### src/rtl/punc_program_loader.sv
// Program loader for the PUnC core: streams a word image into LC3 memory through
// its write port and holds the core in reset until the whole image has landed.
module punc_program_loader #(
  parameter int MEM_WORDS = 1024,
  parameter int CNT_W     = 11
) (
  input  logic             clk,
  input  logic             rst,
  input  logic             start,
  input  logic             abort,
  input  logic [15:0]      base_addr,
  input  logic [CNT_W-1:0] word_count,
  input  logic             in_valid,
  input  logic [15:0]      in_data,
  output logic             in_ready,
  output logic             mem_w_en,
  output logic [15:0]      mem_w_addr,
  output logic [15:0]      mem_w_data,
  output logic             core_rst,
  output logic             busy,
  output logic             done,
  output logic             error,
  output logic [15:0]      checksum
);

  typedef enum logic [2:0] {
    ST_IDLE  = 3'd0,
    ST_LOAD  = 3'd1,
    ST_FLUSH = 3'd2,
    ST_DONE  = 3'd3,
    ST_ERR   = 3'd4
  } state_t;

  state_t           state_r, state_nxt_s;
  logic [15:0]      addr_ptr_r, addr_ptr_nxt_s;
  logic [CNT_W-1:0] remaining_r, remaining_nxt_s;
  logic [15:0]      checksum_r, checksum_nxt_s;
  logic             mem_w_en_r, mem_w_en_nxt_s;
  logic [15:0]      mem_w_addr_r, mem_w_addr_nxt_s;
  logic [15:0]      mem_w_data_r, mem_w_data_nxt_s;
  logic             core_rst_r, busy_r, done_r, error_r;
  logic             handshake_s;
  logic [16:0]      end_addr_s;
  logic             range_bad_s;

  // Handshake gating: abort withdraws ready in the very cycle it is seen.
  always_comb begin
    in_ready    = (state_r == ST_LOAD) && !abort;
    handshake_s = in_ready && in_valid;
    // 17-bit sum so an image ending exactly at MEM_WORDS is legal and wrap is caught
    end_addr_s  = 17'(base_addr) + 17'(word_count);
    range_bad_s = (end_addr_s > 17'(MEM_WORDS));
  end

  // Next-state and next-register logic.
  always_comb begin
    state_nxt_s      = state_r;
    addr_ptr_nxt_s   = addr_ptr_r;
    remaining_nxt_s  = remaining_r;
    checksum_nxt_s   = checksum_r;
    mem_w_en_nxt_s   = 1'b0;
    mem_w_addr_nxt_s = mem_w_addr_r;
    mem_w_data_nxt_s = mem_w_data_r;
    case (state_r)
      ST_IDLE, ST_DONE, ST_ERR: begin
        if (start) begin
          checksum_nxt_s = 16'd0;
          if (range_bad_s) begin
            state_nxt_s = ST_ERR;
          end else if (word_count == {CNT_W{1'b0}}) begin
            state_nxt_s = ST_DONE;
          end else begin
            state_nxt_s     = ST_LOAD;
            addr_ptr_nxt_s  = base_addr;
            remaining_nxt_s = word_count;
          end
        end else begin
          state_nxt_s = state_r;
        end
      end
      ST_LOAD: begin
        if (abort) begin
          state_nxt_s = ST_IDLE;
        end else if (handshake_s) begin
          mem_w_en_nxt_s   = 1'b1;
          mem_w_addr_nxt_s = addr_ptr_r;
          mem_w_data_nxt_s = in_data;
          addr_ptr_nxt_s   = addr_ptr_r + 16'd1;
          remaining_nxt_s  = remaining_r - CNT_W'(1);
          checksum_nxt_s   = checksum_r + in_data;
          if (remaining_r == CNT_W'(1)) begin
            state_nxt_s = ST_FLUSH;
          end else begin
            state_nxt_s = ST_LOAD;
          end
        end else begin
          state_nxt_s = ST_LOAD;
        end
      end
      ST_FLUSH: begin
        state_nxt_s = ST_DONE;
      end
      default: begin
        state_nxt_s = ST_IDLE;
      end
    endcase
  end

  // State and output registers; status flags are decoded from the next state
  // so they line up with the state they describe.
  always_ff @(posedge clk or negedge rst) begin
    if (!rst) begin
      state_r      <= ST_IDLE;
      addr_ptr_r   <= 16'd0;
      remaining_r  <= {CNT_W{1'b0}};
      checksum_r   <= 16'd0;
      mem_w_en_r   <= 1'b0;
      mem_w_addr_r <= 16'd0;
      mem_w_data_r <= 16'd0;
      core_rst_r   <= 1'b1;
      busy_r       <= 1'b0;
      done_r       <= 1'b0;
      error_r      <= 1'b0;
    end else begin
      state_r      <= state_nxt_s;
      addr_ptr_r   <= addr_ptr_nxt_s;
      remaining_r  <= remaining_nxt_s;
      checksum_r   <= checksum_nxt_s;
      mem_w_en_r   <= mem_w_en_nxt_s;
      mem_w_addr_r <= mem_w_addr_nxt_s;
      mem_w_data_r <= mem_w_data_nxt_s;
      core_rst_r   <= (state_nxt_s != ST_DONE);
      busy_r       <= (state_nxt_s == ST_LOAD) || (state_nxt_s == ST_FLUSH);
      done_r       <= (state_nxt_s == ST_DONE);
      error_r      <= (state_nxt_s == ST_ERR);
    end
  end

  assign mem_w_en   = mem_w_en_r;
  assign mem_w_addr = mem_w_addr_r;
  assign mem_w_data = mem_w_data_r;
  assign core_rst   = core_rst_r;
  assign busy       = busy_r;
  assign done       = done_r;
  assign error      = error_r;
  assign checksum   = checksum_r;

endmodule

### config.mk
export PLATFORM = ihp-sg13g2
export DESIGN_NAME = punc_program_loader
export DESIGN_NICKNAME = d
export VERILOG_FILES = /design/src/rtl/punc_program_loader.sv
export SDC_FILE = /design/constraint.sdc
export NUM_CORES = 1
export LEC_CHECK = 0
export BUFFER_PORTS_ARGS = -buffer_cell sg13g2_buf_2
export CORE_ASPECT_RATIO = 1.5
export CORE_UTILIZATION = 55
export DETAILED_ROUTE_END_ITERATION = 16
export GPL_TIMING_DRIVEN = 0
export PLACE_DENSITY = 0.79
export SYNTH_ARGS = -nofsm -noshare
export SYNTH_HDL_FRONTEND = slang
export SYNTH_SLANG_ARGS = --single-unit
export TNS_END_PERCENT = 50
### constraint.sdc
create_clock -name clk -period 2.54 [get_ports clk]
set_clock_uncertainty 0.15 [all_clocks]
set_input_delay 0.127 -clock clk [delete_from_list [all_inputs] [get_ports clk]]
set_output_delay 0.127 -clock clk [all_outputs]
set_load 0.02 [all_outputs]
==> results of run 1 <==
## Yosys cell counts (all sizes together) (2+ instances only)
| cell | count | share of area [%] |
|---|---|---|
| xnor2 | 16 | 2.5 |
| mux2 | 20 | 4.0 |
| o21ai | 89 | 8.8 |
| a221oi | 3 | 0.48 |
| nor4 | 7 | 0.83 |
| or2 | 12 | 1.2 |
| nor2 | 35 | 2.9 |
| a21o | 27 | 3.8 |
| nand3b | 3 | 0.42 |
| nand2 | 76 | 6.0 |
| inv | 37 | 2.2 |
| a21oi | 39 | 4.1 |
| nor3 | 24 | 2.5 |
| or3 | 7 | 0.99 |
| buf | 35 | 5.3 |
| a22oi | 23 | 2.7 |
| nand3 | 28 | 2.8 |
| xor2 | 7 | 1.1 |
| and2 | 10 | 1.0 |
| nor2b | 2 | 0.24 |
| nand2b | 11 | 1.1 |
| nand4 | 8 | 0.95 |
| dfrbpq | 82 | 44 |
## layout by cell type, fill, tap and decap left out, types with 11 or more instances in the layout
| cell | synthesis | layout |
|---|---|---|
| a21o_1 | 25 | 25 |
| a21oi_1 | 35 | 35 |
| a22oi_1 | 23 | 23 |
| buf_1 | 20 | 56 |
| buf_16 | 3 | 19 |
| buf_2 | 2 | 100 |
| dfrbpq_1 | 82 | 82 |
| dlygate4sd3_1 | 0 | 37 |
| inv_1 | 36 | 50 |
| mux2_1 | 20 | 20 |
| nand2_1 | 76 | 76 |
| nand2b_1 | 11 | 11 |
| nand3_1 | 28 | 28 |
| nor2_1 | 33 | 33 |
| nor3_1 | 23 | 23 |
| o21ai_1 | 89 | 89 |
| or2_1 | 12 | 12 |
| xnor2_1 | 16 | 16 |
## layout make-up
cell class | instances | area [µm²]
flip-flops and latches | 82 | 4020
fillers | 716 | 4540
inverters | 37 | 203
clock buffers | 17 | 749
clock inverters | 14 | 76.2
plain buffers | 35 | 490
repair buffers | 171 | 1750
multi-input cells | 449 | 4460
## cell families after synthesis
family          after synthesis  share of synthesized area [%]
mux                          20                           3.96
flops                        82                           43.8
buf+inv                      72                           7.56
simple gates                225                           21.1
compound gates              181                           19.9
xor+xnor                     23                           3.64
## metrics by stage
step / setup slack (ps) / power (mW)
2_1_floorplan: 589 / 2.60
3_3_place_gp: 347 / 2.85
3_5_place_dp: -273 / 2.88
4_1_cts: 13.9 / 4.30
5_1_grt: 7.63 / 4.45
6_report: 167 / 4.30
## registers in the layout, indices dropped and copies added (netlist names)
register / flops
remaining_r: 11
core_rst: 1
mem_w_addr: 16
mem_w_en: 1
mem_w_data: 16
busy: 1
addr_ptr_r: 16
done: 1
error: 1
checksum: 16
state_r: 2
## power by group
part	total, mW	internal, mW	switching (mW)
registers	2.28	2.15	0.135
logic	0.629	0.275	0.354
clock network	1.39	0.958	0.429
## layer usage
layer / vias up / GRT usage, %
Metal1: 2575 / -
Metal2: 2524 / 32.5
Metal3: 287 / 14.9
Metal4: 2 / 0.275
Metal5: - / 0
## tightest hold or removal path: cells and delay by family
family / cells / cell delay (ps)
and+or+nand+nor: 2 / 140
AOI/OAI and AO/OA: 1 / 60
buffers and inverters: 1 / 90
## worst paths after layout
check                            endpoint  slack [ps]  cells past startpoint
min in group asynchronous      state_r[1]         200                      3
min reg2reg                 mem_w_addr[4]         140                      2
max in group asynchronous   mem_w_addr[9]        1440                      5
max reg2reg                addr_ptr_r[15]         170                     15
max                        addr_ptr_r[15]         170                     15
min                        remaining_r[8]          30                      4
## timing repair
action                                  in CTS  in global routing
setup buffers                                0                  0
gates resized for setup                      0                  2
endpoints found under the setup margin       0                 20
hold buffers                                37                  0
endpoints found under the hold margin       48                  0
==> metrics.md, run 1 <==
| Metric | Value |
|---|---|
| Critical path capture point type | `flop` |
| GRT Util Overall | `11.4%` |
| Max Clk Rate | `421 MHz` |
| Clk slew on worst S/H paths | `30 ps` |
| Syn Inst Count | `603` |
| Worst Hold Launch | `word_count[8]` |
| Sequential fraction of the synthesis area | `43.8%` |
| Root Driver | `buf_8` |
| CP Cell Sequence | `buf_16 > buf_1 > and4_2 > and3_1 > and2_2 > and2_2 > and2_1 > buf_4 > nand3_1 > nor2_2 > nand3_1 > inv_2 > nand4_1 > o21ai_1 > a21oi_1` |
| Post-DP HPWL | `16800 µm` |
| Slowest cell on crit path | `and4_2` |
| Post-route minimum period | `2370 ps` |
| Setup CP Type | `reg2reg` |
| Initial antenna violation count | `0` |
| Residual DRC | `0` |
| Max Buffers Root-to-Sink | `2` |
| CTS tree | `built` |
| Slew Viols, Final | `0` |
| Routed length per instance | `27.9 µm` |
| Max-fanout violation count | `1` |
| Fin crit share | `93.4%` |
| H-tree depth | `4` |
| Status | `finished, violations left` |
| Inserted Clock Buffers | `17` |
| RSZ-0062 raised after global routing | `no` |
| Largest net degree at the start of global routing | `17` |
| Hold WC Path Type | `in2reg` |
| FF-to-FF Start | `addr_ptr_r[0]` |
| Post-route ant nets | `0` |
| Cell Pwr Density | `366 nW/µm²` |
| Io pins | `102` |
| Ratio of cells with drive above 1 in the final layout | `18.0%` |
| Leak pwr | `383 nW` |
| Slew @ Worst Pin | `275 ps` |
| GP Congestion | `0.504` |
| Clock Sinks | `82` |
| Peak VDD IR | `0.00363 V` |
| Area delta synth->final | `28.1%` |
| Placed Cells | `737` |
| Max transition margin | `89.0%` |
| Required @ worst endpoint | `2560 ps` |
| Final nets | `841` |
| Final hold slack | `32.2 ps` |
| Metal2 wire length | `12300 µm` |
| Crit path buf inv count | `4` |
| Crit path launch | `addr_ptr_r[0]` |
| Vias per cell | `6.69` |
| Ys Warns | `1` |
| Max Cap Violations | `0` |
| DR WL Metal4 | `1650 µm` |
| Seq cells post-synth | `82` |
| Mapped cell area | `9170 µm²` |
| Placed inst area | `10300 µm²` |
| Die width | `140 µm` |
| PortBufs | `96` |
| Gr ovfl total | `0` |
| Final std cell area, no fill | `11700 µm²` |
| Worst-skew pair later-pin latency | `300 ps` |
| Ys flop type | `dfrbpq_1` |
| Die Area | `27100 µm²` |
| DRT Pass-1 Iters | `5` |
| Crit path DAT | `2390 ps` |
| Metal3 WL | `8510 µm` |
| Initial DRC Count | `546` |
| Die H | `193 µm` |
| # diodes | `0` |
| Finished Core Util | `72.1%` |
| Synthesized area per cell | `15.2 µm²` |
| Core footprint | `16300 µm²` |
| Vias in the first global route | `5024` |
| WL final | `22500 µm` |
| Syn Nets | `651` |
| Count of different cell masters after synthesis | `37` |
| Top Layer Used | `Metal5` |
| Worst path max stage delay | `250 ps` |
| Rows | `41` |
| Type of origin of the critical path | `flop` |
| CP max FO | `8` |
| Final Hold Violating Endpoints | `0` |
| Final Setup Violations | `0` |
| DR vias | `5388` |
| Top Family by Delay on Critical Path | `simple AND/OR/NAND/NOR gates` |
| Tap Count | `0` |
| Failing checks | `max-fanout violations` |
| Starting Density | `56.3%` |
| Post-Route Setup TNS | `0 ps` |
| First-pass GRT wire length | `34500 µm` |
| Final Non-Filler Cells | `805` |
(Power assumes the default switching activity.)
==> run 2, diff against run 1 <==
CELL_PAD_IN_SITES_DETAIL_PLACEMENT = 0   (was not set)
CELL_PAD_IN_SITES_GLOBAL_PLACEMENT = 1   (was not set)
CORE_UTILIZATION = 44   (was 55)
PLACE_DENSITY = 0.8   (was 0.79)
clock period = 2.2 ns   (was 2.54 ns; I/O delays follow)
==> metrics.md, run 2 (synthesized netlist as in run 1, its figures left out) <==
| Metric | Value |
|---|---|
| Status | `finished, violations left` |
| Failing checks | `max-fanout violations` |
| Post-DP HPWL | `17200 µm (+2.6%)` |
| Clk slew on worst S/H paths | `30 ps (about the same)` |
| Most frequent cells in the layout | `104 x buf_2, 89 x o21ai_1, 81 x dfrbpq_1, 75 x nand2_1, 63 x buf_1` |
| Sw frac | `21.3% (about the same)` |
| Post-route ant nets | `0 (unchanged)` |
| Slew @ Worst Pin | `300 ps (+24.2 ps)` |
| RSZ-0062 raised after global routing | `yes` |
| DR vias | `5097 (-5.4%)` |
| Critical path capture point type | `flop` |
| First-pass GRT wire length | `34500 µm (-0.19%)` |
| Rows | `46 (+12%)` |
| Final WS setup | `84.8 ps (-82.2 ps)` |
| Final Setup Violations | `0 (unchanged)` |
| Commonest non-fill, non-tap cell in the layout | `buf_2` |
| CP max FO | `8 (unchanged)` |
| Slowest cell on crit path | `dfrbpq_2` |
| Post-Route Setup TNS | `0 ps (unchanged)` |
| Die width | `153 µm (+8.9%)` |
| H-tree depth | `4 (unchanged)` |
| Die Area | `32400 µm² (+19%)` |
| Max Clk Rate | `473 MHz (+12%)` |
| Tap Count | `0 (unchanged)` |
| GRT Util Overall | `9.35% (-2.0 points)` |
| Final Hold Violating Endpoints | `0 (unchanged)` |
| Cell internal pwr | `3.91 mW (+16%)` |
| Crit path buf inv count | `4 (unchanged)` |
| Vias in the first global route | `5138 (+2.3%)` |
| Top Family by Delay on Critical Path | `simple AND/OR/NAND/NOR gates` |
| Max transition margin | `88.1% (-0.96 points)` |
| Die H | `212 µm (+9.7%)` |
| Fin crit share | `96.1% (+2.7 points)` |
| Finished Core Util | `58.5% (-14 points)` |
| Inserted Clock Buffers | `17 (unchanged)` |
| CP Cell Sequence | `buf_16 > buf_4 > and4_2 > and3_1 > and2_2 > and2_2 > and2_1 > buf_4 > nand3_1 > nor2_2 > nand3_1 > buf_2 > o21ai_1 > a21oi_1 > a21oi_1` |
| Setup CP Type | `reg2reg` |
| Initial DRC Count | `401 (-27%)` |
| Cell Pwr Density | `415 nW/µm² (+13%)` |
| Type of origin of the critical path | `flop` |
| Fillcell total | `1121 (+57%)` |
| Worst-skew pair later-pin latency | `290 ps (about the same)` |
| Root Driver | `buf_8` |
| Routed length per instance | `27.0 µm (-3.2%)` |
| Crit path DAT | `2130 ps (-260 ps)` |
| Residual DRC | `0 (unchanged)` |
| Starting Density | `44.8% (-11 points)` |
| Max Cap Violations | `0 (unchanged)` |
| Peak VDD IR | `0.00746 V (+110%)` |
| Area delta synth->final | `30.5%` |
| Clock Sinks | `82 (unchanged)` |
| DRT Pass-1 Iters | `4 (-1)` |
| PortBufs | `96 (unchanged)` |
| Gr ovfl total | `0 (unchanged)` |
| # diodes | `0 (unchanged)` |
| Core footprint | `20400 µm² (+26%)` |
| Clock network power share | `32.4% (about the same)` |
| Largest net degree at the start of global routing | `17 (unchanged)` |
| Leak pwr | `614 nW (+61%)` |
| Ratio of cells with drive above 1 in the final layout | `19.5% (+1.5 points)` |
| Io pins | `102 (unchanged)` |
| Psw | `1.06 mW (+16%)` |
| Max-fanout violation count | `1 (unchanged)` |
| WL final | `22200 µm (-1.2%)` |
| Vias per cell | `6.20 (-7.4%)` |
| Post-route minimum period | `2120 ps (-258 ps)` |
| Register share of total power | `53.1% (about the same)` |
| Final nets | `858 (+2.0%)` |
| Worst path max stage delay | `200 ps (-50 ps)` |
| CTS tree | `built` |
| GP Congestion | `0.539 (+7.0%)` |
| Max Buffers Root-to-Sink | `2 (unchanged)` |
| Initial antenna violation count | `0 (unchanged)` |
| Required @ worst endpoint | `2220 ps (-340 ps)` |
| Slew Viols, Final | `0 (unchanged)` |
| Hold WC Path Type | `in2reg` |
| Gate power share | `14.5% (about the same)` |
| Pre-CTS WS | `-616 ps (-343 ps)` |
## run 2: cell count changes in the layout (fill, tap and decap cells not counted), moves of 2 or more
cell | previous run | this run
buf_1 | 56 | 63
nor2_1 | 33 | 31
nor3_1 | 23 | 21
dlygate4sd3_1 | 37 | 39
nor3_2 | 1 | 3
nor2_2 | 2 | 4
buf_2 | 100 | 104
buf_4 | 5 | 8
## run 2: worst reg2reg max path, stage delays in order, from the launching register on
cell and delay, ps:
dfrbpq_2 200, buf_16 70, buf_4 100, and4_2 200, and3_1 140, and2_2 120
and2_2 120, and2_1 100, buf_4 100, nand3_1 110, nor2_2 90, nand3_1 140
buf_2 120, o21ai_1 90, a21oi_1 80, a21oi_1 60
## run 2: path summary, 6_finish.rpt
kind	from	end	slack, ps	cells after the start
worst max-delay path	addr_ptr_r[0]	addr_ptr_r[15]	80	15
worst min-delay path	word_count[7]	remaining_r[7]	20	3
worst max register to register	addr_ptr_r[0]	addr_ptr_r[15]	80	15
worst min register to register	mem_w_addr[9]	mem_w_addr[9]	130	2
max in group asynchronous	rst	mem_w_addr[5]	920	5
min in group asynchronous	rst	mem_w_en	370	3
## run 2: stage by stage
stage	cell area [µm²]	hold WS (ps)	power, mW	instances
4_1_cts	11900	6.80	5.00	811
3_5_place_dp	10300	127	3.33	736
5_1_grt	12000	37.6	5.16	822
6_report	12000	18.2	4.97	822
2_1_floorplan	9170	57.0	3.00	603
3_3_place_gp	10000	125	3.30	699
## run 2: power groups by stage
stage	Clock, mW	Combinational, mW	Sequential (mW)
floorplan	0	0.286	2.71
global placement	0	0.654	2.65
detailed placement	0	0.678	2.66
CTS	1.64	0.726	2.64
global route	1.69	0.798	2.67
finish	1.61	0.722	2.64
## run 2: metal layers
layer   routed length, µm  track usage (%)  up-vias
Metal1                  -                -     2607
Metal2              12500             25.8     2327
Metal3               8720             13.1      161
Metal4                950            0.141        2
Metal5                  6                0        -
## run 2: layout make-up
| type | instances | area, µm² | area share [%] |
|---|---|---|---|
| inverters | 37 | 203 | 1.70 |
| flip-flops and latches | 82 | 4020 | 33.6 |
| multi-input cells | 449 | 4490 | 37.5 |
| repair buffers | 188 | 1940 | 16.2 |
| clock buffers | 17 | 749 | 6.26 |
| plain buffers | 35 | 490 | 4.09 |
| clock inverters | 14 | 76.2 | 0.637 |
## run 2: what timing repair did
action,CTS,global route
setup buffers,4,12
endpoints found under the setup margin,36,40
gates resized for setup,12,10
pin swaps,5,18
cloned,0,0
hold buffers,40,0
endpoints found under the hold margin,55,0
==> run 3, diff against run 2 <==
CORE_UTILIZATION = 40   (was 44)
PLACE_DENSITY = 0.77   (was 0.8)
clock period = 1.8 ns   (was 2.2 ns; I/O delays follow)
==> metrics.md, run 3 (synthesized netlist as in run 1, its figures left out) <==
| Metric | Value |
|---|---|
| Max Cap Violations | `0 (unchanged)` |
| Slew Viols, Final | `0 (unchanged)` |
| Clock Sinks | `82 (unchanged)` |
| Final hold slack | `2.70 ps (-15.5 ps)` |
| Setup CP Type | `reg2reg` |
| Type of origin of the critical path | `flop` |
| Hold WC Path Type | `in2async` |
| Crit path launch | `checksum[1]` |
| Commonest non-fill, non-tap cell in the layout | `buf_2` |
| Area delta synth->final | `41.5%` |
| Failing checks | `max-fanout violations, negative setup slack` |
| Ratio of cells with drive above 1 in the final layout | `24.8% (+5.3 points)` |
| Leak pwr | `690 nW (+12%)` |
| Fin crit share | `107% (+11 points)` |
| Final nets | `895 (+4.3%)` |
| DR vias | `5338 (+4.7%)` |
| Register Area | `4040 µm² (+0.41%)` |
| Peak VDD IR | `0.0105 V (+40%)` |
| Final Hold Violating Endpoints | `0 (unchanged)` |
| RSZ-0062 raised after global routing | `yes` |
| FF-to-FF Start | `checksum[1]` |
| Top Usage Layer GRT | `Metal2` |
| WL final | `23600 µm (+6.4%)` |
| Multi-input gate area in the final layout | `4630 µm² (+3.2%)` |
| Metal2 Resource Use GR | `24.8% (-0.95 points)` |
| H-tree depth | `4 (unchanged)` |
| Io pins | `102 (unchanged)` |
| Die H | `220 µm (+4.1%)` |
| GP Congestion | `0.534 (-0.89%)` |
| Required @ worst endpoint | `1840 ps (-380 ps)` |
| Starting Density | `41.1% (-3.7 points)` |
| Tap Count | `0 (unchanged)` |
| GRT Util Overall | `9.15% (-0.20 points)` |
| Worst-skew pair later-pin latency | `300 ps (about the same)` |
| Die width | `159 µm (+3.8%)` |
| Post-route minimum period | `1930 ps (-182 ps)` |
| Slew @ Worst Pin | `270 ps (-29.8 ps)` |
| CTS tree | `built` |
| Max-fanout violation count | `1 (unchanged)` |
| Final std cell area, no fill | `13000 µm² (+8.4%)` |
| Cell Pwr Density | `474 nW/µm² (+14%)` |
| PortBufs | `96 (unchanged)` |
| Clk slew on worst S/H paths | `30 ps (about the same)` |
| GR Util Metal4 | `0.405% (+0.26 points)` |
| Post-route ant nets | `0 (unchanged)` |
| Largest net degree at the start of global routing | `17 (unchanged)` |
| Vias in the first global route | `5262 (+2.4%)` |
| Rows | `48 (+4.3%)` |
| Fillcell total | `1229 (+9.6%)` |
| Post-DP HPWL | `17600 µm (+2.1%)` |
| Routed length per instance | `27.5 µm (+1.9%)` |
| Post-Route Setup TNS | `-2350 ps (-2350 ps)` |
| Crit path DAT | `1970 ps (-160 ps)` |
| Vias per cell | `6.21 (+0.22%)` |
| Die Area | `35000 µm² (+8.0%)` |
| Inserted Clock Buffers | `17 (unchanged)` |
| Core footprint | `22300 µm² (+9.0%)` |
| Most frequent cells in the layout | `101 x buf_2, 89 x o21ai_1, 82 x buf_1, 72 x nand2_1, 72 x dfrbpq_1` |
| R2r setup slk | `-130 ps (-220 ps)` |
| CP max FO | `3 (-5)` |
| Max transition margin | `89.2% (+1.2 points)` |
| Critical path capture point type | `flop` |
| Final WS setup | `-134 ps (-218 ps)` |
| Root Driver | `buf_8` |
| DRT Pass-1 Iters | `5 (+1)` |
| Gr ovfl total | `0 (unchanged)` |
| First-pass GRT wire length | `36300 µm (+5.3%)` |
| Initial antenna violation count | `0 (unchanged)` |
| Status | `finished, violations left` |
| Max Clk Rate | `517 MHz (+9.4%)` |
| Initial DRC Count | `348 (-13%)` |
| Residual DRC | `0 (unchanged)` |
| Placed Cells | `737 (+0.14%)` |
| Metal3 Usage GRT | `13.0% (-0.11 points)` |
| Placed inst area | `10300 µm² (+0.39%)` |
| # diodes | `0 (unchanged)` |
| Final Setup Violations | `35 (+35)` |
| Final Non-Filler Cells | `859 (+4.5%)` |
| Max Buffers Root-to-Sink | `2 (unchanged)` |
[run 3: path summary, 6_finish.rpt]
check	end	depth (start not counted)
worst max-delay path	checksum[15]	13
max in group asynchronous	mem_w_addr[13]	4
worst min-delay path	mem_w_data[2]	2
min in group clk	checksum[3]	6
worst min register to register	mem_w_data[7]	2
worst max register to register	checksum[15]	13
[run 3: worst max-delay path, stage by stage, from the launching register on]
cell,delay [ps]
dfrbpq_2,190
a22oi_1,100
or3_1,110
nand3_1,100
a221oi_1,170
buf_2,130
nor3_2,40
nor3_2,150
a21o_2,150
a21o_2,110
o21ai_1,110
mux2_1,180
nand2_2,50
a21o_1,100
[run 3: layout make-up]
class                      count  area share [%]
multi-input combinational    449            35.7
sequential                    82            31.1
timing repair buffer         230            21.8
clock buffer                  17            5.77
buffer                        30            3.48
inverter                      37            1.57
clock inverter                14           0.587
[run 3: metal layers]
metal / wire length (µm) / up-vias
Metal2: 12900 / 2466
Metal3: 9540 / 190
Metal1: - / 2682
Metal4: 1240 / 0
Metal5: 0 / -
[run 3: metrics by stage]
| stage | worst slack, ps | power, mW | util, % |
|---|---|---|---|
| floorplan | -75.3 | 3.67 | - |
| global placement | -396 | 4.05 | 45.2 |
| detailed placement | -968 | 4.08 | 46.4 |
| CTS | -129 | 6.16 | 57.0 |
| global route | -264 | 6.37 | 58.2 |
| finish | -134 | 6.15 | 58.2 |
[run 3: repair_timing]
item,in CTS,in global routing
endpoints found under the setup margin,75,67
pin swaps,57,39
resized for setup,77,32
hold buffers,40,0
setup buffers,44,16
hold endpoints to repair,59,0
[run 3: power by group]
group	total (mW)	switching [mW]	internal, mW
Combinational	0.938	0.505	0.433
Clock	1.97	0.621	1.35
Sequential	3.24	0.198	3.04
Total	6.15	1.32	4.82
